===== config.mk =====
export PLATFORM = ihp-sg13g2
export DESIGN_NAME = nn_link_responder
export DESIGN_NICKNAME = d
export VERILOG_FILES = /design/src/rtl/nn_link_responder.sv
export SDC_FILE = /design/constraint.sdc
export NUM_CORES = 1
export LEC_CHECK = 0
export ABC_AREA = 1
export BUFFER_PORTS_ARGS = -buffer_cell sg13g2_buf_1
export CORE_ASPECT_RATIO = 1.1
export CORE_UTILIZATION = 45
export CTS_CLUSTER_DIAMETER = 40
export DETAILED_ROUTE_END_ITERATION = 16
export GPL_TIMING_DRIVEN = 0
export PLACE_DENSITY = 0.66
export REMOVE_ABC_BUFFERS = 1
export SLEW_MARGIN = 20
export SYNTH_ARGS = -nofsm -noshare
export SYNTH_HDL_FRONTEND = slang
export SYNTH_SLANG_ARGS = --single-unit

===== constraint.sdc =====
create_clock -name clk -period 1.3 [get_ports clk]
set_input_delay 0.13 -clock clk [delete_from_list [all_inputs] [get_ports clk]]
set_output_delay 0.13 -clock clk [all_outputs]
set_load 0.02 [all_outputs]

===== src/rtl/nn_link_responder.sv =====
// rtl/nn_link_responder.sv - perceptron serial-link packet responder; NN_LINK_TIMEOUT_EN adds an inter-byte payload timeout
module nn_link_responder #(
    parameter logic [7:0] OP_READ               = 8'd5,
    parameter logic [7:0] OP_WRITE_WEIGHTS      = 8'd50,
    parameter logic [7:0] OP_WRITE_INPUTS       = 8'd51,
    parameter logic [7:0] OP_READ_RESPONSE      = 8'd100,
    parameter logic [7:0] OP_WRITE_RESPONSE_OK  = 8'd101,
    parameter logic [7:0] OP_WRITE_RESPONSE_ERR = 8'd102,
    parameter int         TIMEOUT_CYCLES        = 120000
) (
    input  logic        clk,
    input  logic        rst,
    input  logic        rx_valid,
    input  logic [7:0]  rx_data,
    input  logic        rx_error,
    output logic        tx_start,
    output logic [7:0]  tx_data,
    input  logic        tx_busy,
    input  logic [15:0] result,
    output logic [15:0] weight1,
    output logic [15:0] weight2,
    output logic [15:0] input1,
    output logic [15:0] input2,
    output logic        load_weights,
    output logic        load_inputs
);

    typedef enum logic [2:0] {
        S_IDLE,
        S_RX_PAYLOAD,
        S_COMMIT,
        S_TX_LOAD,
        S_TX_REQ,
        S_TX_WAIT
    } state_t;

    state_t      state;
    logic [7:0]  shadow [0:7];
    logic [2:0]  tx_len;
    logic [2:0]  tx_idx;
    logic [2:0]  pay_cnt;
    logic [23:0] pay;
    logic        tgt_weights;

`ifdef NN_LINK_TIMEOUT_EN
    localparam int TW = (TIMEOUT_CYCLES > 1) ? $clog2(TIMEOUT_CYCLES) : 1;
    logic [TW-1:0] to_cnt;
`endif

    always_ff @(posedge clk) begin
        if (rst) begin
            state        <= S_IDLE;
            tx_start     <= 1'b0;
            tx_data      <= '0;
            tx_len       <= '0;
            tx_idx       <= '0;
            pay_cnt      <= '0;
            pay          <= '0;
            tgt_weights  <= 1'b0;
            weight1      <= '0;
            weight2      <= '0;
            input1       <= '0;
            input2       <= '0;
            load_weights <= 1'b0;
            load_inputs  <= 1'b0;
            for (int i = 0; i < 8; i++) shadow[i] <= '0;
`ifdef NN_LINK_TIMEOUT_EN
            to_cnt       <= '0;
`endif
        end else begin
            load_weights <= 1'b0;
            load_inputs  <= 1'b0;
            case (state)
                S_IDLE: begin
                    if (rx_valid) begin
                        tx_idx  <= '0;
                        pay_cnt <= '0;
                        if (rx_data == OP_READ) begin
                            // Snapshot in the opcode cycle keeps all 7 bytes coherent.
                            shadow[0] <= OP_READ_RESPONSE;
                            shadow[1] <= weight1[15:8];
                            shadow[2] <= weight1[7:0];
                            shadow[3] <= weight2[15:8];
                            shadow[4] <= weight2[7:0];
                            shadow[5] <= result[15:8];
                            shadow[6] <= result[7:0];
                            tx_len    <= 3'd7;
                            state     <= S_TX_LOAD;
                        end else if (rx_data == OP_WRITE_WEIGHTS || rx_data == OP_WRITE_INPUTS) begin
                            tgt_weights <= (rx_data == OP_WRITE_WEIGHTS);
                            state       <= S_RX_PAYLOAD;
`ifdef NN_LINK_TIMEOUT_EN
                            to_cnt      <= '0;
`endif
                        end else begin
                            shadow[0] <= OP_WRITE_RESPONSE_ERR;
                            tx_len    <= 3'd1;
                            state     <= S_TX_LOAD;
                        end
                    end
                end
                S_RX_PAYLOAD: begin
`ifdef NN_LINK_TIMEOUT_EN
                    to_cnt <= to_cnt + TW'(1);
`endif
                    if (rx_error) begin
                        shadow[0] <= OP_WRITE_RESPONSE_ERR;
                        tx_len    <= 3'd1;
                        state     <= S_TX_LOAD;
                    end else if (rx_valid) begin
`ifdef NN_LINK_TIMEOUT_EN
                        to_cnt  <= '0;
`endif
                        pay_cnt <= pay_cnt + 3'd1;
                        pay     <= {pay[15:0], rx_data};
                        // Fourth byte comes straight from rx_data so the write lands in the COMMIT cycle.
                        if (pay_cnt == 3'd3) begin
                            state <= S_COMMIT;
                            if (tgt_weights) begin
                                weight1      <= pay[23:8];
                                weight2      <= {pay[7:0], rx_data};
                                load_weights <= 1'b1;
                            end else begin
                                input1      <= pay[23:8];
                                input2      <= {pay[7:0], rx_data};
                                load_inputs <= 1'b1;
                            end
                        end
                    end
`ifdef NN_LINK_TIMEOUT_EN
                    else if (to_cnt == TW'(TIMEOUT_CYCLES - 1)) begin
                        shadow[0] <= OP_WRITE_RESPONSE_ERR;
                        tx_len    <= 3'd1;
                        state     <= S_TX_LOAD;
                    end
`endif
                end
                S_COMMIT: begin
                    shadow[0] <= OP_WRITE_RESPONSE_OK;
                    tx_len    <= 3'd1;
                    state     <= S_TX_LOAD;
                end
                S_TX_LOAD: begin
                    tx_data  <= shadow[tx_idx];
                    tx_start <= 1'b1;
                    state    <= S_TX_REQ;
                end
                S_TX_REQ: begin
                    if (tx_busy) begin
                        tx_start <= 1'b0;
                        state    <= S_TX_WAIT;
                    end
                end
                S_TX_WAIT: begin
                    if (!tx_busy) begin
                        tx_idx <= tx_idx + 3'd1;
                        state  <= (tx_idx + 3'd1 == tx_len) ? S_IDLE : S_TX_LOAD;
                    end
                end
                default: state <= S_IDLE;
            endcase
        end
    end

endmodule


-- After elaboration in Yosys (flattened, before gate mapping)
Memory sizes are Yosys's and may differ from the RTL's. A register that Yosys moved wholly into a read port is not among the register bits.
Index checks and enable logic that the tools add are counted.
- equal/unequal tests: 19
- reduce and logical (&&, ||, !) cells: 16
- multiplexer cells: 55
- bitwise operators: 16
- add/subtract/negate cells: 2
- operator list (cell ; count):
    8-bit two-way mux ; 10
    3-bit two-way mux ; 14
    1-bit two-way mux ; 23
    3-bit case mux with 6 select lines ; 1
    8-bit by 6-bit == test with 1-bit output (second input constant) ; 2
    5-bit AND reduction ; 3
    2-bit != test (second input constant) ; 6
    3-bit case mux with 2 select lines ; 2
    4-bit AND reduction ; 3
    1-bit OR ; 10
    3-bit by 2-bit == test with 1-bit output (second input constant) ; 3
    3-bit != test (second input constant) ; 3
    3-bit case mux with 3 select lines ; 1
    8-bit by 3-bit == test with 1-bit output (second input constant) ; 1
    3-bit by 1-bit adder with 3-bit output (second input constant) ; 2
    3-bit == test (second input constant) ; 2
    2-bit two-way mux ; 3
    1-bit inverter ; 6
    3-bit AND reduction ; 2
    2-bit nonzero test ; 3
    5-bit OR reduction ; 1
    3-bit by 1-bit == test with 1-bit output (second input constant) ; 1
    3-bit == test ; 1
    3-bit zero test ; 1
    other kinds (4) ; 4
- bits in writable memories: 64
- logic and storage cells: 122
- register bits after elaboration: 104
- memories kept: 1
- input bits: 29
- output and inout bits: 75
- memories (name ; words ; bits a word ; read ports ; clocked after memory_dff ; write ports ; RTL line ; RTL):
    shadow ; 8 ; 8 ; 1 ; 1 ; 8 ; 38 ; logic [7:0] shadow [0:7];

-- Longest topological paths before layout
Gate-level depths: netlist of run 1.
- depth in word-level cells: 11
- mapped depth: 11

-- Worst setup path before layout of run 1
No wires, ideal clock.
- path kind: register to register
- start: register state[2]
- end: register weight1[0]
- cell stages (with the launch flop): 12
- path buffers: 3
- clock period less this slack: 1082 ps
- data required time: 1177 ps
- data arrival time: 958 ps
- slack: 218 ps
- cells stage by stage: dfrbpq_1 -> buf_8 -> nor2_2 -> nand2_2 -> nor2_2 -> inv_2 -> nor2_2 -> nand2_2 -> buf_4 -> buf_4 -> o21ai_1 -> a21oi_1
- cells in the longest elaborated chain, start to end: 2
- RTL lines (element ; RTL line ; RTL):
    start: declaration ; 37 ; state_t state;
    start signal: assignment ; 157 ; state <= (tx_idx + 3'd1 == tx_len) ? S_IDLE : S_TX_LOAD;
    3-bit by 1-bit == test with 1-bit output ; 73 ; case (state)
    5-bit AND reduction (no source line) ; n/a ;
    end signal: assignment ; 120 ; weight1 <= pay[23:8];
    end: declaration ; 20 ; output logic [15:0] weight1,
No other way between the ends.
A chain may end at the register's enable or synchronous reset.

-- Worst setup path in the final report of run 1
- start: register state[2]
- end: register input1[2]
- cells in the longest elaborated chain, start to end: 2
- RTL lines (element ; RTL line ; RTL):
    3-bit by 1-bit == test with 1-bit output ; 73 ;
    5-bit AND reduction (no source line) ; n/a ;
    end signal: assignment ; 124 ; input1 <= pay[23:8];
    end: declaration ; 22 ; output logic [15:0] input1,
No other way between the ends.

==> results of run 1 <==
[through the flow]
stage / utilization / setup slack [ns] / cells / hold slack [ns] / power [mW]
after floorplan: - / -0.5967 / 896 / 0.1827 / 7.957
after global placement: 0.5144 / -2.231 / 999 / 0.2749 / 8.304
after detailed placement: 0.5329 / -0.6189 / 1071 / 0.2785 / 8.355
after CTS: 0.6140 / -0.04752 / 1160 / 0.01947 / 13.79
after global routing: 0.6278 / -0.03412 / 1176 / 0.02779 / 14.29
final: 0.6278 / 0.05370 / 1176 / 0.03478 / 13.83
[flip-flops by register name, indices dropped and copies added (netlist names), 2 cells and up]
signal,cells
input1,16
input2,16
pay,24
pay_cnt,3
shadow,51
state,3
tx_data,8
tx_idx,3
tx_len,2
weight1,16
weight2,16
[per-layer routing]
| layer | GRT usage | up-vias | wire length [microns] |
|---|---|---|---|
| Metal5 | 0 | - | 0 |
| Metal4 | 0.001055 | 0 | 928 |
| Metal3 | 0.1455 | 126 | 12560 |
| Metal1 | - | 3348 | - |
| Metal2 | 0.2265 | 2761 | 15020 |
[worst register-to-register path, stage delays in order (launching register included)]
cell	delay (ns)
dfrbpq_2	0.19
nor2_2	0.08
nand2_2	0.06
nor2_2	0.08
inv_2	0.04
nor2_2	0.08
nand2_2	0.11
buf_8	0.11
inv_8	0.04
buf_16	0.08
buf_16	0.07
o21ai_1	0.06
a21oi_1	0.10
[area by class of cell]
cell class                 count  area (sq um)  share of cell area
inverter                     106         595.1             0.03360
tie                          162          1176             0.06639
clock inverter                 2         10.89           0.0006147
timing repair buffer         229          2388              0.1348
sequential                   162          7945              0.4486
multi-input combinational    466          4091              0.2310
clock buffer                  49          1504             0.08493
[power groups by stage]
stage	logic [mW]	registers [mW]	clock network (mW)
final	1.29	7.23	5.31
after global routing	1.44	7.24	5.60
after CTS	1.20	7.22	5.38
after detailed placement	1.08	7.28	0
after global placement	1.03	7.27	0
after floorplan	0.699	7.26	0
[worst min-delay path by stage]
stage / endpoint / cells past startpoint
6_report: input2[2]$_SDFFE_PP0P_ / 3
5_1_grt: input2[2]$_SDFFE_PP0P_ / 3
4_1_cts: input2[2]$_SDFFE_PP0P_ / 3
3_5_place_dp: input2[4]$_SDFFE_PP0P_ / 2
3_3_place_gp: input2[4]$_SDFFE_PP0P_ / 2
2_1_floorplan: state[2]$_SDFFE_PP0P_ / 1
[cell families after synthesis]
family | synth area share
AND/OR/NAND/NOR | 0.1077
other | 0.0005545
XOR/XNOR | 0.002218
AO/OA/AOI/OAI | 0.2008
buffers and inverters | 0.08234
flip-flops | 0.6063
[repair_timing]
item                                   4_1_cts  5_1_grt
hold buffers                                16        0
setup buffers                               25       22
endpoints found under the hold margin       16        0
setup endpoints to repair                  138      117
resized for setup                           73       42
pin swaps                                   10       11
[cells in the final DEF (no fill, tap or decap)]
master,Yosys,layout
a22oi_1,16,16
nand3_1,17,17
xnor2_1,1,1
nand3b_1,1,1
nand4_1,4,4
tiehi,1,162
a21oi_1,128,127
nor3_1,7,7
buf_8,3,38
nand2_1,104,100
inv_1,104,104
inv_8,0,1
a21oi_2,1,2
buf_4,10,17
or2_1,1,1
xor2_1,1,1
buf_1,22,164
nor2b_1,7,7
nor2_1,27,26
dlygate4sd3_1,0,16
inv_2,1,3
nor3_2,1,1
nand2_2,3,7
buf_16,0,25
dfrbpq_2,0,5
dfrbpq_1,162,157
buf_2,13,18
nor2_2,5,6
o21ai_1,141,141
and2_1,1,1
==> run summary, run 1 <==
Critical Path Sink: input1[2]$_SDFFE_PP0P_
R2R setup slack: 0.05 ns
Worst-margin pin slew: 0.2697 ns
Share of cells above drive strength 1: 0.1046
Worst path required time: 1.54 ns
Final period util: 0.9587
Worst path depth: 12
Max incr delay on CP: 0.19 ns
RSZ-0062 raised after global routing: true
Post-route cell area: 0.01771 sq mm
Starting Density: 0.4640
Run status: finished, violations left
Setup violators final: 0
Largest cells by area after synthesis: dfrbpq_1, o21ai_1, a21oi_1
Synth Cell Area: 0.01309 sq mm
Layout area overhead: 35.31%
Failing checks: max-fanout violations
Clock power share: 0.384
First-pass GRT wire length: 43410 microns
DIE HEIGHT: 213.9 microns
Aggregate global routing overflow: 0
Sequential power share: 0.523
Final Skew: 0.003844 ns
Vias: 6235
Max-fanout violation count: 1
Buf/Inv on CP: 5
Synthesized flop and latch total: 162
Clk buf depth: 3
Vias per inst: 5.302
Inserted Clock Buffers: 49
Psw: 2.629 mW
Synth area leader: dfrbpq_1
CP Max Fanout: 8
IO buf count: 103
Synth warn: 1
Worst setup path startpoint: state[2]$_SDFFE_PP0P_
CP arrival: 1.48 ns
Fill count: 1433
Fin Setup TNS: 0 ns
Worst IR Drop VDD: 0.01387 V
Kind of critical path: reg2reg
Final ANT Viol Nets: 0
Gpl congestion: 0.5016
Critical path capture point type: flop
Crit start category: flop
Fmax achieved: 802.4 MHz
Routed len/inst: 24.24 microns
Final Net Count: 1205
Largest net degree at the start of global routing: 17
Final critical-path required period: 1.246 ns
Die X: 197.6 microns
Die Footprint: 0.04226 sq mm
Initial antenna violation count: 0
Tap Count: 0
Worst rel slew slack: 0.8925
CTS tree: done
Core area: 0.02821 sq mm
CP max stage cell: dfrbpq_2
Worst-Skew Late Latency: 0.37 ns
Hold Path Class: in2reg
Clock transition at path regs: 0.03 ns
Drt drc: 0
Reg-to-Reg Start: state[2]$_SDFFE_PP0P_
Slew Viols, Final: 0
Root Driver: buf_8
Hold Startpoint: rx_data[2]
Final hold viol count: 0
Cells after Synth: 783
1st-iter DRT viols: 291
Post-synth top cells: dfrbpq_1, o21ai_1, a21oi_1, inv_1, nand2_1
Crit path max-delay family: simple AND/OR/NAND/NOR gates
Vias in the first global route: 6392
WL final: 28510 microns
Netlist cell types: 27
DR pass1 iterations: 4
Int Pwr: 11.20 mW
Worst reg-to-reg path cell count: 12
H-tree depth: 5
Combinational cell fraction of total power: 0.093
Clock Sink Count: 162
Placed inst area: 0.01503 sq mm
Crit-path most repeated cell: nor2_2
R2r endpoint: input1[2]$_SDFFE_PP0P_
Most common cell in the netlist: dfrbpq_1
Max-cap viol count: 0
Post-DP HPWL: 21250 microns
Post-synthesis sequential area ratio: 0.6063
Critical path cell sequence: nor2_2 > nand2_2 > nor2_2 > inv_2 > nor2_2 > nand2_2 > buf_8 > inv_8 > buf_16 > buf_16 > o21ai_1 > a21oi_1
GR Util All Layers: 0.09109
Cell Rows: 46
Post-synth top area share: 0.6063
Leakage: 771.2 nW
Pwr/cell area: 780.8 mW/mm^2
IO Count: 104
Synth Area per Inst: 16.72 sq um
Primary FF master, synth: dfrbpq_1
Switch share: 0.1901
Number of antenna repair diodes: 0
Power figures use the tool's default switching activity.
==> run 2, diff against run 1 <==
CORE_MARGIN = 20   (was unset)
==> run 2 against run 1 <==
  * The flow finishes with violations (max-fanout violations, negative setup slack)
  * Clock skew grew 0.017 ns
  * Critical path type unchanged
  * Power is essentially flat
  * Sequential share of layout area shrank 0.62 points
  * Largest cell class unchanged
  * Non-clock buffer count shrank 6
  * Via count grew 1.6%
  * Critical endpoint is now weight2[5]$_SDFFE_PP0P_
==> run summary, run 2 (synthesis gave the netlist of run 1 again) <==
Run status: finished, violations left
Failing checks: max-fanout violations, negative setup slack
Worst path required time: 1.56 ns
Final core occ: 0.6362
Routed len/inst: 25.24 microns
Core area: 0.02821 sq mm
Worst IR Drop VDD: 0.01138 V
Cell Rows: 46
Root Driver: buf_8
Layout area overhead: 37.11%
Clock Sink Count: 162
Metal4 WL: 1610 microns
Sequential power share: 0.523
Critical path capture point type: flop
Crit start category: flop
Post-DP HPWL: 21840 microns
RSZ-0062 raised after global routing: true
Fmax achieved: 760.0 MHz
Clock transition at path regs: 0.03 ns
Worst rel slew slack: 0.8902
Worst-margin pin slew: 0.2754 ns
First-pass GRT wire length: 44560 microns
1st-iter DRT viols: 293
Psw: 2.637 mW
Drt drc: 0
Switch share: 0.1909
Final non-filler cell total: 1170
IO buf count: 103
CTS tree: done
H-tree depth: 5
Final hold viol count: 0
Hold Path Cell Cnt: 3
Leakage: 759.3 nW
Top flop regs: shadow (51), pay (24)
DRT Metal2 WL: 15340 microns
CP Max Fanout: 4
R2r endpoint: weight2[5]$_SDFFE_PP0P_
Final ANT Viol Nets: 0
Max-fanout violation count: 1
Pwr/cell area: 769.8 mW/mm^2
Max-cap viol count: 0
Most frequent cells in the layout: tiehi, dfrbpq_1, buf_1
Gpl congestion: 0.5265
Final period util: 1.012
Setup violators final: 2
Worst reg-to-reg path cell count: 12
Most common cell after layout, fill and taps aside: tiehi
Starting Density: 0.4640
Post-Place Setup Slack: -0.7482 ns
GR Util All Layers: 0.08916
DR pass1 iterations: 4
Largest net degree at the start of global routing: 17
Clock power share: 0.384
Combinational cell fraction of total power: 0.093
Number of antenna repair diodes: 0
Fin Setup TNS: -0.01942 ns
DIE HEIGHT: 218.9 microns
Vias: 6332
IO Count: 104
Vias per inst: 5.412
Final critical-path required period: 1.316 ns
Power Total: 13.81 mW
CP arrival: 1.57 ns
Vias in the first global route: 6368
Reg-to-Reg Start: state[2]$_SDFFE_PP0P_
Tap Count: 0
Clk buf depth: 3
Aggregate global routing overflow: 0
R2R setup slack: -0.02 ns
Max reg flops: 51
Kind of critical path: reg2reg
Die Footprint: 0.04435 sq mm
Final Skew: 0.02069 ns
Inserted Clock Buffers: 49
Die X: 202.6 microns
Hold Path Sink: input2[2]$_SDFFE_PP0P_
Slew Viols, Final: 0
Hold Startpoint: rx_data[2]
Initial antenna violation count: 0
Hold Path Class: in2reg
Top reg by flops: shadow
Routed length on Metal3: 12570 microns
WL final: 29530 microns
Worst-Skew Late Latency: 0.38 ns
Fill count: 1439
Share of cells above drive strength 1: 0.1085
Int Pwr: 11.18 mW
Final Net Count: 1199
Worst Slack Setup Final: -0.01575 ns
Cells after DPL: 1071
-- run 2: cell types whose count changed in the layout (fill, tap and decap cells not counted), sizes merged --
cell,previous run,this run
buf,262,256
-- run 2: how the worst max path moves through the flow --
stage,startpoint,endpoint,slack [ns]
after detailed placement,rst,shadow[1][1]$_SDFFCE_PN0P_,-0.75
final,state[2]$_SDFFE_PP0P_,weight2[5]$_SDFFE_PP0P_,-0.02
after floorplan,rst,shadow[6][0]$_SDFFE_PP0P_,-0.60
after global placement,rst,shadow[6][3]$_SDFFE_PP0P_,-2.22
after CTS,state[1]$_SDFFE_PP0P_,shadow[1][1]$_SDFFCE_PN0P_,-0.02
after global routing,state[2]$_SDFFE_PP0P_,input1[7]$_SDFFE_PP0P_,-0.09
-- run 2: repair_timing --
item                                   4_1_cts  5_1_grt
setup endpoints to repair                  125      116
gates resized for setup                     68       65
setup buffers                               16       25
hold buffers                                16        0
pin swaps                                    7       17
endpoints found under the hold margin       16        0
-- run 2: metal layers --
layer   vias up  share of wire  global-route usage
Metal5        -              0                   0
Metal2     2794           0.52              0.2220
Metal3      193           0.43              0.1375
Metal1     3345              -                   -
Metal4        0          0.055            0.007610
-- run 2: final cells by class --
cell class	count	area [sq um]	area share
multi-input cells	466	4097	0.2283
repair buffers	223	2631	0.1466
clock buffers	49	1504	0.08381
flip-flops and latches	162	7940	0.4424
clock inverters	2	10.89	0.0006066
inverters	106	587.9	0.03276
tie cells	162	1176	0.06551
-- run 2: power groups by stage --
stage	combinational (mW)	clock, mW	sequential (mW)
final	1.29	5.30	7.23
after global routing	1.43	5.58	7.24
after CTS	1.20	5.34	7.22
after detailed placement	1.09	0	7.28
after global placement	1.04	0	7.27
after floorplan	0.699	0	7.26
-- run 2: worst max-delay path: stages, from the launching register on --
cell and delay (ns):
dfrbpq_2 0.19, nor2_2 0.10, nand2_2 0.07, nor2_2 0.08, inv_2 0.05, nor2_2 0.10
nand2_2 0.09, buf_2 0.10, buf_8 0.08, buf_16 0.08, buf_1 0.06, o21ai_1 0.14
a21oi_1 0.06
-- run 2: through the flow --
step	area (sq um)	hold slack, ns
4_1_cts	17230	0.02265
3_3_place_gp	14510	0.2750
2_1_floorplan	13760	0.1827
3_5_place_dp	15030	0.2781
5_1_grt	17950	-0.001175
6_report	17950	0.02519
==> run 3, diff against run 2 <==
==> constraint.sdc (replaced) <==
create_clock -name clk -period 1.3 [get_ports clk]
set_input_delay 0.065 -clock clk [delete_from_list [all_inputs] [get_ports clk]]
set_output_delay 0.065 -clock clk [all_outputs]
set_load 0.02 [all_outputs]
==> run 3 against run 2 <==
  * Critical path depth unchanged
  * Highest routed layer unchanged
  * Utilization increased by 1.1 points
  * Non-clock buffer count rose by 17
  * Via count is 0.68% higher
  * The flow still finishes with violations (max-fanout violations, negative setup slack)
  * Critical path type unchanged
  * Critical endpoint unchanged
==> run summary, run 3 (synthesis gave the netlist of run 1 again) <==
Run status: finished, violations left
Failing checks: max-fanout violations, negative setup slack
Most common cell after layout, fill and taps aside: tiehi
WL final: 30030 microns
Final non-filler cell total: 1187
Share of cells above drive strength 1: 0.1078
Worst path required time: 1.56 ns
IO Count: 104
Sequential power share: 0.522
Vias: 6375
CP max stage cell: dfrbpq_2
Worst-margin pin slew: 0.2638 ns
Final critical-path required period: 1.304 ns
Crit-path most repeated cell: nor2_2
Final Skew: 0.01935 ns
Worst rel slew slack: 0.8948
Final ANT Viol Nets: 0
Top flop regs: shadow (51), pay (24)
Critical path cell sequence: nor2_2 > nand2_2 > nor2_2 > inv_2 > nor2_2 > nand2_2 > buf_2 > buf_8 > buf_16 > buf_1 > o21ai_1 > a21oi_1
DIE HEIGHT: 218.9 microns
Largest net degree at the start of global routing: 17
Combinational cell fraction of total power: 0.096
Layout area overhead: 39.38%
Final Net Count: 1216
Top reg by flops: shadow
Die X: 202.6 microns
Cells after DPL: 1071
Most frequent cells in the layout: tiehi, dfrbpq_1, buf_1
Tap Count: 0
Clock transition at path regs: 0.03 ns
IO buf count: 103
CP arrival: 1.56 ns
RSZ-0062 raised after global routing: true
Max incr delay on CP: 0.19 ns
Psw: 2.642 mW
CP Max Fanout: 4
Drt drc: 0
Routed len/inst: 25.29 microns
Kind of critical path: reg2reg
Clock power share: 0.383
Final core occ: 0.6467
CTS tree: done
Cell Rows: 46
Clk buf depth: 3
Clock Sink Count: 162
Worst Slack Setup Final: -0.004053 ns
Int Pwr: 11.21 mW
Max-cap viol count: 0
Grt peak-use layer: Metal2
Final hold viol count: 0
Metal2 usage: 0.2252
Initial antenna violation count: 0
Final period util: 1.003
Worst-Skew Late Latency: 0.38 ns
Max-fanout violation count: 1
Worst IR Drop VDD: 0.01142 V
Post-DP HPWL: 21840 microns
Starting Density: 0.4640
Fmax achieved: 766.8 MHz
Metal4 GRT Util: 0.007410
1st-iter DRT viols: 320
Aggregate global routing overflow: 0
Vias per inst: 5.371
Inserted Clock Buffers: 49
Critical path capture point type: flop
Core area: 0.02821 sq mm
Crit start category: flop
Vias in the first global route: 6416
Leakage: 748.3 nW
Pwr/cell area: 759.1 mW/mm^2
Fin Setup TNS: -0.005555 ns
Setup violators final: 2
GR Util Metal3: 0.1385
Root Driver: buf_8
Slew Viols, Final: 0
DR pass1 iterations: 4
Gpl congestion: 0.5265
GR Util All Layers: 0.09010
Switch share: 0.1908
Hold Path Class: in2reg
Number of antenna repair diodes: 0
First-pass GRT wire length: 45020 microns
H-tree depth: 5
Die Footprint: 0.04435 sq mm
Max reg flops: 51
-- run 3: changes by cell type in the layout (fill, tap and decap cells not counted) --
cell,delta
buf_2,-3
buf_4,+2
dlygate4sd3_1,+13
buf_8,+3
buf_1,+2
inv_2,-1
inv_1,+1
-- run 3: power by group through the flow --
stage	Sequential (mW)	Clock (mW)	Combinational (mW)
6_report	7.23	5.30	1.32
5_1_grt	7.24	5.58	1.47
3_5_place_dp	7.28	0	1.09
2_1_floorplan	7.26	0	0.699
4_1_cts	7.22	5.34	1.21
3_3_place_gp	7.27	0	1.04
-- run 3: routing by layer --
| layer | share of wire | wire [microns] | vias up |
|---|---|---|---|
| Metal1 | - | - | 3382 |
| Metal5 | 0 | 0 | - |
| Metal4 | 0.046 | 1382 | 0 |
| Metal3 | 0.42 | 12680 | 181 |
| Metal2 | 0.53 | 15960 | 2812 |
-- run 3: final cells by class --
| type | instances | area (sq um) |
|---|---|---|
| clock buffers | 49 | 1504 |
| clock inverters | 2 | 10.89 |
| fillers | 1417 | 9967 |
| inverters | 106 | 586.1 |
| multi-input cells | 466 | 4097 |
| flip-flops and latches | 162 | 7940 |
| tie cells | 162 | 1176 |
| repair buffers | 240 | 2930 |
-- run 3: repair_timing --
| item | 4_1_cts | 5_1_grt |
|---|---|---|
| hold endpoints to repair | 34 | 4 |
| setup buffers | 16 | 28 |
| pin swaps | 7 | 18 |
| endpoints found under the setup margin | 125 | 117 |
| resized for setup | 66 | 74 |
| hold buffers | 24 | 5 |
-- run 3: through the flow --
stage               area [sq um]  power (mW)  worst slack (ns)  hold slack (ns)
floorplan                  13760       7.957           -0.5317           0.1177
detailed placement         15030       8.365           -0.6832           0.2365
global placement           14510       8.310            -2.154           0.2370
CTS                        17350       13.77          -0.01595          0.01015
global route               18240       14.29          -0.09085         0.006278
finish                     18240       13.85         -0.004053          0.01966
-- run 3: worst paths after layout --
| path | slack (ns) | from | depth (start not counted) | endpoint |
|---|---|---|---|---|
| max | -0.004 | state[2]$_SDFFE_PP0P_ | 12 | weight2[5]$_SDFFE_PP0P_ |
| min | 0.02 | rx_data[1] | 3 | input2[1]$_SDFFE_PP0P_ |
| min reg2reg | 0.28 | input1[11]$_SDFFE_PP0P_ | 2 | input1[11]$_SDFFE_PP0P_ |
| max reg2reg | -0.004 | state[2]$_SDFFE_PP0P_ | 12 | weight2[5]$_SDFFE_PP0P_ |
-- run 3: worst max-delay path: cells and delay by family, from the launching register on --
kind | cells | cell delay, ns
buffers and inverters | 5 | 0.37
AO/OA/AOI/OAI | 2 | 0.20
AND/OR/NAND/NOR | 5 | 0.44
flip-flops | 1 | 0.19
